$ cat config.mk
export PLATFORM = asap7
export DESIGN_NAME = data_mem_controller
export DESIGN_NICKNAME = d
export VERILOG_FILES = /design/src/rtl/data_mem_controller.sv
export SDC_FILE = /design/constraint.sdc
export NUM_CORES = 1
export LEC_CHECK = 0
export ABC_AREA = 0
export BUFFER_PORTS_ARGS = -buffer_cell BUFx2_ASAP7_75t_R
export CAP_MARGIN = 0
export CORE_MARGIN = 3
export CORE_UTILIZATION = 55
export CORNER = BC
export DETAILED_ROUTE_END_ITERATION = 8
export PLACE_DENSITY = 0.78
export SYNTH_ARGS = -nofsm -noshare
export SYNTH_HDL_FRONTEND = slang
export SYNTH_SLANG_ARGS = --single-unit
$ cat constraint.sdc
# times in ps, capacitances in fF
create_clock -name clk -period 985 [get_ports clk]
set_input_delay 98.5 -clock clk [delete_from_list [all_inputs] [get_ports clk]]
set_output_delay 98.5 -clock clk [all_outputs]
set_load 5 [all_outputs]
$ cat src/rtl/data_mem_controller.sv
`default_nettype none
// data_mem_controller: round-robin arbitration of LSU request lanes onto a few
// memory channels, each channel running a claim/wait/relay FSM.
module data_mem_controller #(
   parameter int NUM_CONSUMERS = 5,
   parameter int NUM_CHANNELS  = 2,
   parameter int ADDR_BITS     = 8,
   parameter int DATA_BITS     = 16
) (
   input  logic                               clk,
   input  logic                               reset,
   input  logic [NUM_CONSUMERS-1:0]           consumer_valid,
   input  logic [NUM_CONSUMERS*ADDR_BITS-1:0] consumer_addr,
   input  logic [NUM_CONSUMERS*DATA_BITS-1:0] consumer_data,
   input  logic [NUM_CONSUMERS-1:0]           consumer_we,
   output logic [NUM_CONSUMERS-1:0]           consumer_resp_ready,
   output logic [NUM_CONSUMERS*DATA_BITS-1:0] consumer_resp_data,
   output logic [NUM_CHANNELS-1:0]            mem_read_valid,
   output logic [NUM_CHANNELS*ADDR_BITS-1:0]  mem_read_addr,
   input  logic [NUM_CHANNELS-1:0]            mem_read_ready,
   input  logic [NUM_CHANNELS*DATA_BITS-1:0]  mem_read_data,
   output logic [NUM_CHANNELS-1:0]            mem_write_valid,
   output logic [NUM_CHANNELS*ADDR_BITS-1:0]  mem_write_addr,
   output logic [NUM_CHANNELS*DATA_BITS-1:0]  mem_write_data,
   input  logic [NUM_CHANNELS-1:0]            mem_write_ready
);

   localparam int LANE_W = (NUM_CONSUMERS > 1) ? $clog2(NUM_CONSUMERS) : 1;

   localparam logic [1:0] S_IDLE       = 2'd0;
   localparam logic [1:0] S_READ_WAIT  = 2'd1;
   localparam logic [1:0] S_WRITE_WAIT = 2'd2;
   localparam logic [1:0] S_RELAY      = 2'd3;

   logic [1:0]               state  [NUM_CHANNELS];
   logic [LANE_W-1:0]        lane   [NUM_CHANNELS];
   logic [ADDR_BITS-1:0]     addr_q [NUM_CHANNELS];
   logic [DATA_BITS-1:0]     data_q [NUM_CHANNELS];
   logic [NUM_CONSUMERS-1:0] served;
   logic [LANE_W-1:0]        rr;

   logic [NUM_CHANNELS-1:0]  claim_en;
   logic [LANE_W-1:0]        claim_lane [NUM_CHANNELS];
   logic [NUM_CONSUMERS-1:0] claimed;
   logic [NUM_CONSUMERS-1:0] released;
   logic [LANE_W-1:0]        rr_next;
   logic [LANE_W:0]          scan;

   // Channels claim in index order; a lane taken by a lower channel this cycle is skipped.
   always_comb begin
      claim_en = '0;
      claimed  = '0;
      released = '0;
      rr_next  = rr;
      scan     = '0;
      for (int c = 0; c < NUM_CHANNELS; c++) begin
         claim_lane[c] = '0;
         if (state[c] == S_IDLE) begin
            for (int k = 0; k < NUM_CONSUMERS; k++) begin
               scan = {1'b0, rr} + (LANE_W+1)'(k);
               if (scan >= (LANE_W+1)'(NUM_CONSUMERS))
                  scan = scan - (LANE_W+1)'(NUM_CONSUMERS);
               if (!claim_en[c] && consumer_valid[scan[LANE_W-1:0]] &&
                   !served[scan[LANE_W-1:0]] && !claimed[scan[LANE_W-1:0]]) begin
                  claim_en[c]                 = 1'b1;
                  claim_lane[c]               = scan[LANE_W-1:0];
                  claimed[scan[LANE_W-1:0]]   = 1'b1;
                  rr_next = (scan[LANE_W-1:0] == LANE_W'(NUM_CONSUMERS-1)) ?
                            '0 : scan[LANE_W-1:0] + LANE_W'(1);
               end
            end
         end else if (state[c] == S_RELAY && !consumer_valid[lane[c]]) begin
            released[lane[c]] = 1'b1;
         end
      end
   end

   always_comb begin
      mem_read_valid  = '0;
      mem_write_valid = '0;
      mem_read_addr   = '0;
      mem_write_addr  = '0;
      mem_write_data  = '0;
      for (int c = 0; c < NUM_CHANNELS; c++) begin
         if (state[c] == S_READ_WAIT) begin
            mem_read_valid[c]                      = 1'b1;
            mem_read_addr[c*ADDR_BITS +: ADDR_BITS] = addr_q[c];
         end
         if (state[c] == S_WRITE_WAIT) begin
            mem_write_valid[c]                      = 1'b1;
            mem_write_addr[c*ADDR_BITS +: ADDR_BITS] = addr_q[c];
            mem_write_data[c*DATA_BITS +: DATA_BITS] = data_q[c];
         end
      end
   end

   always_ff @(posedge clk or negedge reset) begin
      if (!reset) begin
         consumer_resp_ready <= '0;
         consumer_resp_data  <= '0;
         served              <= '0;
         rr                  <= '0;
         for (int c = 0; c < NUM_CHANNELS; c++) begin
            state[c]  <= S_IDLE;
            lane[c]   <= '0;
            addr_q[c] <= '0;
            data_q[c] <= '0;
         end
      end else begin
         consumer_resp_ready <= '0;
         served              <= (served | claimed) & ~released;
         rr                  <= rr_next;
         for (int c = 0; c < NUM_CHANNELS; c++) begin
            case (state[c])
               S_IDLE: begin
                  if (claim_en[c]) begin
                     lane[c]   <= claim_lane[c];
                     addr_q[c] <= consumer_addr[claim_lane[c]*ADDR_BITS +: ADDR_BITS];
                     data_q[c] <= consumer_data[claim_lane[c]*DATA_BITS +: DATA_BITS];
                     state[c]  <= consumer_we[claim_lane[c]] ? S_WRITE_WAIT : S_READ_WAIT;
                  end
               end
               S_READ_WAIT: begin
                  if (mem_read_ready[c]) begin
                     consumer_resp_ready[lane[c]] <= 1'b1;
                     consumer_resp_data[lane[c]*DATA_BITS +: DATA_BITS] <=
                        mem_read_data[c*DATA_BITS +: DATA_BITS];
                     state[c] <= S_RELAY;
                  end
               end
               S_WRITE_WAIT: begin
                  if (mem_write_ready[c]) begin
                     consumer_resp_ready[lane[c]] <= 1'b1;
                     state[c] <= S_RELAY;
                  end
               end
               default: begin
                  // A held valid keeps the lane parked here so it is not serviced twice.
                  if (!consumer_valid[lane[c]])
                     state[c] <= S_IDLE;
               end
            endcase
         end
      end
   end

endmodule
`default_nettype wire

==> results of run 1 <==
cell usage after synthesis, drive strengths merged:
| master | n |
|---|---|
| OA21 | 226 |
| AO32 | 11 |
| OA211 | 70 |
| NAND2 | 55 |
| AOI221 | 1 |
| OR4 | 8 |
| NAND3 | 1 |
| AO22 | 1 |
| INV | 159 |
| AND2 | 53 |
| OAI21 | 17 |
| AOI21 | 10 |
| OR2 | 12 |
| OA22 | 28 |
| TIEHI | 1 |
| AO222 | 49 |
| OA222 | 7 |
| AO221 | 37 |
| OA31 | 2 |
| AOI22 | 2 |
| AO21 | 119 |
| AOI211 | 6 |
| NOR2 | 151 |
| BUF | 116 |
| AND3 | 38 |
| OR3 | 99 |
| AO31 | 4 |
| NOR3 | 5 |
| DFFASRHQN | 151 |
| AND4 | 11 |
| AO211 | 6 |
| OAI22 | 7 |
| XNOR2 | 3 |
state kept, by name, indices dropped and copies added, names as in the netlist:
signal and cells:
consumer_resp_data 80, data_q 32, addr_q 16, lane 6, consumer_resp_ready 5, served 5
state 4, rr 3
layer usage:
metal  share of wire [%]  vias up  track usage (%)
M1                     -     5920                -
M2                    31     9128             25.8
M3                    45     1855             23.6
M4                    18      233             6.17
M5                   6.5       14             5.04
M6                  0.16        2                0
M7                 0.031        -                0
kinds of logic after synthesis:
logic type	after synthesis	synth area share (%)
XOR/XNOR	3	0.261
other	1	0.0238
AO/OA/AOI/OAI	603	38.7
flip-flops	151	31.1
buffers and inverters	275	8.68
AND/OR/NAND/NOR	433	21.3
area by class of cell:
cell class / instances / area [um2] / share of cell area (%)
Timing Repair Buffer: 329 / 24.1 / 11.1
Tie cell: 151 / 6.60 / 3.05
Tap cell: 132 / 3.85 / 1.78
Sequential cell: 151 / 57.2 / 26.4
Clock inverter: 15 / 3.85 / 1.78
Inverter: 159 / 6.97 / 3.22
Clock buffer: 17 / 3.37 / 1.55
Multi-Input combinational cell: 1039 / 111 / 51.1
worst max-delay path, stage by stage (launching register included):
cell and delay, ps:
DFFASRHQNx1 40, BUFx3 33, INVx1 71, AO211x2 56
OAI22x1 15, OA22x2 30, OA211x2 40, AO32x1 31
NOR3x2 38, NOR2x1 22, BUFx3 39, NOR2x1 19
OAI21x1 16, NOR3x2 28, AO211x2 28, NAND2x1 9
OA21x2 32, AOI22x1 78, OAI21x1 85, OA22x2 46
AO21x2 18
final timing paths:
| path | start | end | slack, ps | cells past startpoint |
|---|---|---|---|---|
| hold reg to reg | lane[2]$_DFFE_PN0P_ | lane[2]$_DFFE_PN0P_ | 50 | 1 |
| setup reg to reg | rr[1]$_DFF_PN0_ | addr_q[4]$_DFFE_PN0P_ | 161 | 20 |
| setup / recovery | rr[1]$_DFF_PN0_ | addr_q[4]$_DFFE_PN0P_ | 161 | 20 |
| hold / removal | reset | consumer_resp_data[36]$_DFF_PN0_ | 49 | 1 |
| max in group asynchronous | reset | data_q[0]$_DFFE_PN0P_ | 804 | 2 |
| min in group clk | mem_read_data[22] | consumer_resp_data[70]$_DFF_PN0_ | 49 | 2 |
power by group:
group          switching (mW)  leakage (nW)  internal [mW]
sequential             0.0969          17.4          0.395
clock                   0.118          4.69          0.111
combinational            1.15          94.8          0.965
cell usage in the layout, fill, tap and decap left out, types with 49 or more instances in the layout:
cell	instances
AO222x2	49
OA21x2	226
TIEHIx1	151
NAND2x1	54
AO21x1	98
OR3x1	98
DFFASRHQNx1	151
NOR2x1	150
BUFx2	319
AND2x2	51
OA211x2	70
INVx1	158
==> summary.txt, run 1 <==
CP Max Fanout - 32
setup TNS - 0 ps
Slew Viols, Final - 0
placed cell areas - 210 um2
Peak Freq - 1210 MHz
Layout area overhead - 17.8%
hold_buf cts - 0
Die W - 24.3 um
Total Die Area - 590 um2
setup violators final - 0
CTS tree - built
Routability Congestion - 0.641
H-tree depth - 4
synthesis-stage register bit count - 151
Setup Buffers After CTS - 0
final WL - 6370 um
Power Total - 2.84 mW
num rows - 66
crit start category - flop
remaining antenna violation count - 0
RSZ-0062 raised after global routing - no
Hold WC Path Type - in2async
largest cells by area after synthesis - DFFASRHQNx1, OA21x2, NOR2x1
measured slew at the worst slew-check pin - 270 ps
Total GRT Usage - 12.3%
vias in the first global route - 14,800
Tmin final - 824 ps
WL M2 - 1960 um
# port buffers - 320
DRT Pass-1 Iters - 5
fill cell count - 1,789
via count - 17,200
DR iter-0 viols - 581
count of warnings emitted by yosys - 1
post-CTS resize count - 0
Inserted Diodes - 0
WHS - 48.5 ps
chip height - 24.3 um
Yosys top cell area share - 31.1%
peak supply drop - 6000 uV
core area - 325 um2
CP Capture Type - flop
Critical Path RT - 1044 ps
Detail Placement HPWL - 4740 um
nets@finish - 2,016
Sinks on Clock Net - 151
sequential-to-total area share from yosys stat - 31.1%
Clock Path Buffers - 2
outcome - finished clean
DRC viols - 0
pre-CTS setup slack - 199 ps
M3 wire len - 2860 um
Worst Skew - 5.10 ps
max_cap viols - 0
Hold Fails Final Rpt - 0
Ports - 321
placed insts - 1,961
Max-slew headroom - 15.6%
Avg WL per Cell - 3.20 um
Clk pin slew, worst setup/hold paths - 16 ps
CTS Buf Count - 17
final core occ - 66.6%
PwrDens - 13,100 mW/mm2
Post-Synthesis Cell Area - 184 um2
pin count of the biggest net entering global routing - 88
final instance area - 217 um2
Clock Latency Late Sink - 66 ps
Synth area leader - DFFASRHQNx1
fin crit share - 83.6%
global-route wire length before repair - 9110 um
wire length on M4 - 1130 um
Syn Area/Cell - 0.126 um2
fraction of layout cells with a size suffix above 1 - 45.7%
final cell count without fillers - 1,993
Critical Path AT - 883 ps
worst setup margin - 161 ps
total gr overflow - 0
Root Driver - BUFx4
Initial Util - 56.6%
LEAKAGE - 117 nW
DR vias/cell - 8.61
Synth Instances - 1,466
Crit Path Class - reg2reg
post-synthesis cell type count - 45
(Power assumes the default switching activity.)
==> inputs of run 2 (changes only) <==
--- a/config.mk
+++ b/config.mk
@@ -5,14 +5,14 @@
 export SDC_FILE = /design/constraint.sdc
 export NUM_CORES = 1
 export LEC_CHECK = 0
-export ABC_AREA = 0
+export ABC_AREA = 1
 export BUFFER_PORTS_ARGS = -buffer_cell BUFx2_ASAP7_75t_R
 export CAP_MARGIN = 0
 export CORE_MARGIN = 3
-export CORE_UTILIZATION = 55
+export CORE_UTILIZATION = 52
 export CORNER = BC
 export DETAILED_ROUTE_END_ITERATION = 8
-export PLACE_DENSITY = 0.78
+export PLACE_DENSITY = 0.76
 export SYNTH_ARGS = -nofsm -noshare
 export SYNTH_HDL_FRONTEND = slang
 export SYNTH_SLANG_ARGS = --single-unit
==> constraint.sdc (replaced) <==
# times in ps, capacitances in fF
create_clock -name clk -period 700 [get_ports clk]
set_input_delay 70 -clock clk [delete_from_list [all_inputs] [get_ports clk]]
set_output_delay 70 -clock clk [all_outputs]
set_load 5 [all_outputs]
==> summary.txt, run 2 <==
num rows - 72 (was 66)
DR iter-0 viols - 533 (was 581)
commonest non-fill, non-tap cell in the layout - BUFx2 (unchanged)
Total Die Area - 667 um2 (was 590 um2)
post-synthesis cell type count - 41 (was 45)
Root Driver - BUFx4 (unchanged)
Post-Synthesis Cell Area - 204 um2 (was 184 um2)
Critical Path AT - 740 ps (was 883 ps)
crit start category - flop (unchanged)
Worst Skew - 7.78 ps (was 5.10 ps)
total gr overflow - 0 (unchanged)
Peak Freq - 1450 MHz (was 1210 MHz)
setup violators final - 0 (unchanged)
worst setup margin - 10.1 ps (was 161 ps)
Detail Placement HPWL - 5340 um (was 4740 um)
vias in the first global route - 16,200 (was 14,800)
Sinks on Clock Net - 151 (unchanged)
Max-slew headroom - -5.38% (was 15.6%)
final core occ - 64.2% (was 66.6%)
Total GRT Usage - 11.9% (was 12.3%)
Clock Path Buffers - 2 (unchanged)
Hold WC Path Type - in2async (unchanged)
CP max stage cell - DFFASRHQNx1 (was OAI21x1)
Crit Path Class - reg2reg (unchanged)
outcome - finished, violations left (was finished clean)
pin count of the biggest net entering global routing - 104 (was 88)
Hold Fails Final Rpt - 0 (unchanged)
Avg WL per Cell - 2.97 um (was 3.20 um)
register-to-register setup slack - 10 ps (was 161 ps)
DRT Pass-1 Iters - 4 (was 5)
global-route wire length before repair - 9970 um (was 9110 um)
CTS Buf Count - 17 (unchanged)
sequential-to-total area share from yosys stat - 28.0% (was 31.1%)
Inserted Diodes - 0 (unchanged)
fraction of layout cells with a size suffix above 1 - 32.3% (was 45.7%)
Commonest cells post-synth - INVx1, NAND2x1, OA21x2 (was OA21x2, INVx1, DFFASRHQNx1)
nets@finish - 2,367 (was 2,016)
cell with the most instances after synthesis - INVx1 (was OA21x2)
max_cap viols - 0 (unchanged)
Routability Congestion - 0.627 (was 0.641)
CTS tree - built (unchanged)
placed insts - 2,277 (was 1,961)
final WL - 7000 um (was 6370 um)
measured slew at the worst slew-check pin - 337 ps (was 270 ps)
Slew Viols, Final - 32 (was 0)
failing checks - slew limit
Critical Path RT - 750 ps (was 1044 ps)
Ports - 321 (unchanged)
count of warnings emitted by yosys - 1 (unchanged)
Synth Flop Type - DFFASRHQNx1 (unchanged)
pre-CTS setup slack - -11.4 ps (was 199 ps)
Die W - 25.8 um (was 24.3 um)
final cell count without fillers - 2,356 (was 1,993)
synthesis-stage register bit count - 151 (unchanged)
Worst path max stage delay - 46 ps (was 85 ps)
Biggest register - consumer_resp_data (unchanged)
Synth async-reset ratio - 100% (unchanged)
fin crit share - 98.6% (was 83.6%)
Largest register FFs - 80 (unchanged)
CP Max Fanout - 8 (was 32)
Clock Latency Late Sink - 68 ps (was 66 ps)
H-tree depth - 4 (unchanged)
Yosys top cell area share - 28.0% (was 31.1%)
RR Endpoint - data_q[2]$_DFFE_PN0P_ (was addr_q[4]$_DFFE_PN0P_)
remaining antenna violation count - 0 (unchanged)
Synth Instances - 1,719 (was 1,466)
largest cells by area after synthesis - DFFASRHQNx1, OAI21x1, OA21x2 (was DFFASRHQNx1, OA21x2, NOR2x1)
RR Startpoint - rr[0]$_DFF_PN0_ (was rr[1]$_DFF_PN0_)
core area - 384 um2 (was 325 um2)
DR vias/cell - 8.05 (was 8.61)
DRC viols - 0 (unchanged)
Initial Util - 53.2% (was 56.6%)
commonest non-fill, non-tap cells in the layout - BUFx2, INVx1, OA21x2 (was BUFx2, OA21x2, INVx1)
Layout area overhead - 20.7% (was 17.8%)
Worst path most repeated cell - NAND2x1
Syn Area/Cell - 0.119 um2 (was 0.126 um2)
CP Capture Type - flop (unchanged)
chip height - 25.8 um (was 24.3 um)
Tmin final - 690 ps (was 824 ps)
cell depth of the worst flop-to-flop path - 41 (was 20)
hold_buf cts - 0 (unchanged)
top flop regs - consumer_resp_data (80), data_q (32), addr_q (16) (unchanged)
Clk pin slew, worst setup/hold paths - 13 ps (was 16 ps)
via count - 19,000 (was 17,200)
# port buffers - 320 (unchanged)
Synth area leader - DFFASRHQNx1 (unchanged)
-- run 2: changes by cell type after synthesis, moves of 65 or more --
cell     before  now
NAND2x1      54  154
AND3x1       37  138
OA21x2      226  154
AOI21x1      10  110
OAI21x1      17  152
INVx1       158  240
OR3x1        98    2
OA211x2      70    5
-- run 2: layout make-up --
cell class	count	area, um2
tap	144	4.20
sequential	151	57.2
fill	2076	138
timing repair buffer	423	33.8
clock inverter	14	2.80
multi-input combinational	1202	127
clock buffer	18	3.44
inverter	253	11.4
tie	151	6.60
-- run 2: cell families (layout without fill, tap and decap cells) --
logic type,after synthesis,in the layout,synth area share (%)
xor+xnor,4,5,0.321
simple gates,531,531,25.3
compound gates,666,666,36.3
buf+inv,366,708,10.0
flops,151,151,28.0
other cells,1,151,0.0214
-- run 2: through the flow --
step | hold WS (ps) | cell area [um2] | TNS [ps]
2_1_floorplan | 38.2 | 211 | 0
3_3_place_gp | 39.2 | 235 | -78.5
3_5_place_dp | 39.4 | 235 | -229
4_1_cts | 11.9 | 242 | 0
5_1_grt | 10.5 | 247 | -54.3
6_report | 7.89 | 247 | 0
-- run 2: routing by layer --
metal | up-vias | wire length, um | share of wire [%] | global-route usage, %
M5 | 8 | 464 | 6.6 | 5.16
M2 | 10100 | 2080 | 30 | 24.7
M6 | 2 | 7 | 0.10 | 0
M4 | 273 | 1240 | 18 | 5.83
M7 | - | 0 | 0 | 0
M3 | 1902 | 3210 | 46 | 22.6
M1 | 6675 | - | - | -
-- run 2: critical path: cells and delay by family, from the launching register on --
family / cells / cell delay, ps
simple gates: 18 / 243
compound gates: 14 / 224
flops: 1 / 46
buf+inv: 9 / 147
-- run 2: worst max-delay path by stage --
| stage | start | endpoint | slack, ps | depth (start not counted) |
|---|---|---|---|---|
| 6_report | rr[0]$_DFF_PN0_ | data_q[2]$_DFFE_PN0P_ | 10 | 41 |
| 5_1_grt | rr[0]$_DFF_PN0_ | data_q[15]$_DFFE_PN0P_ | -6 | 41 |
| 4_1_cts | rr[0]$_DFF_PN0_ | data_q[8]$_DFFE_PN0P_ | 2 | 34 |
| 3_5_place_dp | rr[0]$_DFF_PN0_ | data_q[7]$_DFFE_PN0P_ | -11 | 33 |
| 3_3_place_gp | rr[0]$_DFF_PN0_ | addr_q[0]$_DFFE_PN0P_ | -5 | 35 |
| 2_1_floorplan | rr[0]$_DFF_PN0_ | state[0]$_DFFE_PN0P_ | 42 | 37 |
-- run 2: what timing repair did --
item	CTS	global route
cloned	0	6
pin swaps	1	14
resized for setup	1	21
endpoints found under the hold margin	0	0
setup endpoints to repair	26	29
setup buffers	4	37
Power of run 2 is not shown: default switching activity piles up to over one toggle a cycle in this logic, so the estimate is an artifact.
==> inputs of run 3 (changes only) <==
--- a/config.mk
+++ b/config.mk
@@ -9,10 +9,10 @@
 export BUFFER_PORTS_ARGS = -buffer_cell BUFx2_ASAP7_75t_R
 export CAP_MARGIN = 0
 export CORE_MARGIN = 3
-export CORE_UTILIZATION = 52
+export CORE_UTILIZATION = 50
 export CORNER = BC
 export DETAILED_ROUTE_END_ITERATION = 8
-export PLACE_DENSITY = 0.76
+export PLACE_DENSITY_LB_ADDON = 0.15
 export SYNTH_ARGS = -nofsm -noshare
 export SYNTH_HDL_FRONTEND = slang
 export SYNTH_SLANG_ARGS = --single-unit
==> summary.txt, run 3 (synthesized netlist as in run 2, its figures left out) <==
CTS Buf Count - 17 (unchanged)
Clock Latency Late Sink - 67 ps (was 68 ps)
total gr overflow - 0 (unchanged)
DR vias/cell - 8.06 (was 8.05)
Layout area overhead - 21.2% (was 20.7%)
Biggest register - consumer_resp_data (unchanged)
pin count of the biggest net entering global routing - 117 (was 104)
CP Capture Type - flop (unchanged)
Avg WL per Cell - 3.00 um (was 2.97 um)
chip height - 26.2 um (was 25.8 um)
Ports - 321 (unchanged)
commonest non-fill, non-tap cell in the layout - BUFx2 (unchanged)
fin crit share - 98.3% (was 98.6%)
commonest non-fill, non-tap cells in the layout - BUFx2, INVx1, OA21x2 (unchanged)
fraction of layout cells with a size suffix above 1 - 33.2% (was 32.3%)
RR Startpoint - rr[0]$_DFF_PN0_ (unchanged)
vias in the first global route - 16,100 (was 16,200)
CTS tree - built (unchanged)
Max-slew headroom - 28.7% (was -5.38%)
hold_buf cts - 0 (unchanged)
Inserted Diodes - 0 (unchanged)
CP top delay family - simple AND/OR/NAND/NOR gates (unchanged)
measured slew at the worst slew-check pin - 228 ps (was 337 ps)
Total Die Area - 687 um2 (was 667 um2)
# port buffers - 320 (unchanged)
Hold Fails Final Rpt - 0 (unchanged)
WP buf/inv - 8 (was 9)
core area - 397 um2 (was 384 um2)
Critical Path AT - 748 ps (was 740 ps)
Root Driver - BUFx4 (unchanged)
CP Max Fanout - 32 (was 8)
Clk pin slew, worst setup/hold paths - 12 ps (was 13 ps)
Peak Freq - 1450 MHz (about the same)
Clock Path Buffers - 2 (unchanged)
final WL - 7090 um (was 7000 um)
setup TNS - 0 ps (unchanged)
DR iter-0 viols - 576 (was 533)
H-tree depth - 4 (unchanged)
Crit Path Class - reg2reg (unchanged)
Slew Viols, Final - 0 (was 32)
outcome - finished clean (was finished, violations left)
nets@finish - 2,369 (was 2,367)
remaining antenna violation count - 0 (unchanged)
DRC viols - 0 (unchanged)
Initial Util - 51.5% (was 53.2%)
Detail Placement HPWL - 5390 um (was 5340 um)
Critical Path RT - 760 ps (was 750 ps)
Hold WC Path Type - in2async (unchanged)
Tmin final - 688 ps (was 690 ps)
CP max stage cell - DFFASRHQNx1 (unchanged)
DRT Pass-1 Iters - 5 (was 4)
register-to-register setup slack - 12 ps (was 10 ps)
Routability Congestion - 0.632 (was 0.627)
Sinks on Clock Net - 151 (unchanged)
crit start category - flop (unchanged)
setup violators final - 0 (unchanged)
Total GRT Usage - 11.8% (was 11.9%)
global-route wire length before repair - 10,000 um (was 9970 um)
num rows - 73 (was 72)
cell depth of the worst flop-to-flop path - 37 (was 41)
Worst Skew - 5.35 ps (was 7.78 ps)
Worst path max stage delay - 49 ps (was 46 ps)
Die W - 26.2 um (was 25.8 um)
RR Endpoint - data_q[8]$_DFFE_PN0P_ (was data_q[2]$_DFFE_PN0P_)
via count - 19,000 (about the same)
top flop regs - consumer_resp_data (80), data_q (32), addr_q (16) (unchanged)
Largest register FFs - 80 (unchanged)
max_cap viols - 0 (unchanged)
-- run 3: cell types whose count changed in the layout (fill, tap and decap cells not counted), moves of 4 or more --
cell          before  now
NAND2x2           10   23
NAND2x1          152  139
CKINVDCx6p67       4    0
INVx4              0    5
BUFx3             80   84
-- run 3: worst register-to-register path: cells and delay by family, from the launching register on --
family | cells | stage delay, ps
AND/OR/NAND/NOR | 19 | 328
AO/OA/AOI/OAI | 10 | 183
buffers and inverters | 8 | 126
flip-flops | 1 | 49
-- run 3: repair_timing --
| item | CTS | global route |
|---|---|---|
| endpoints found under the setup margin | 26 | 29 |
| gates resized for setup | 1 | 35 |
| cloned | 0 | 4 |
| pin swaps | 4 | 30 |
| setup buffers | 8 | 53 |
-- run 3: final cells by class --
class / instances / area (um2)
sequential: 151 / 57.2
timing repair buffer: 425 / 34.5
fill: 2172 / 149
multi-input combinational: 1202 / 128
clock buffer: 21 / 4.14
clock inverter: 11 / 1.44
tap: 146 / 4.26
tie: 151 / 6.60
inverter: 253 / 11.5
-- run 3: through the flow --
| stage | setup slack, ps | cell area [um2] | hold WS, ps | util [%] | cells |
|---|---|---|---|---|---|
| 3_3_place_gp | -2.36 | 234 | 39.3 | 58.9 | 2263 |
| 6_report | 11.9 | 248 | 11.8 | 62.4 | 2360 |
| 4_1_cts | -0.177 | 240 | 9.28 | 60.5 | 2303 |
| 5_1_grt | -3.86 | 248 | 6.89 | 62.4 | 2360 |
| 2_1_floorplan | 42.5 | 211 | 38.2 | - | 1869 |
| 3_5_place_dp | -16.0 | 234 | 39.4 | 58.9 | 2263 |
-- run 3: how the worst max path moves through the flow --
stage,from,end,depth (start not counted)
floorplan,rr[0]$_DFF_PN0_,state[0]$_DFFE_PN0P_,37
global placement,rr[2]$_DFF_PN0_,data_q[11]$_DFFE_PN0P_,37
detailed placement,rr[2]$_DFF_PN0_,addr_q[3]$_DFFE_PN0P_,36
CTS,rr[0]$_DFF_PN0_,addr_q[3]$_DFFE_PN0P_,36
global route,rr[0]$_DFF_PN0_,data_q[8]$_DFFE_PN0P_,38
finish,rr[0]$_DFF_PN0_,data_q[8]$_DFFE_PN0P_,37
-- run 3: layer usage --
layer	routed length, um	global-route usage [%]
M7	0	0
M6	0	0
M5	463	5.07
M4	1200	5.91
M3	3130	21.6
M2	2300	25.4
Power of run 3 is left out for the same reason.
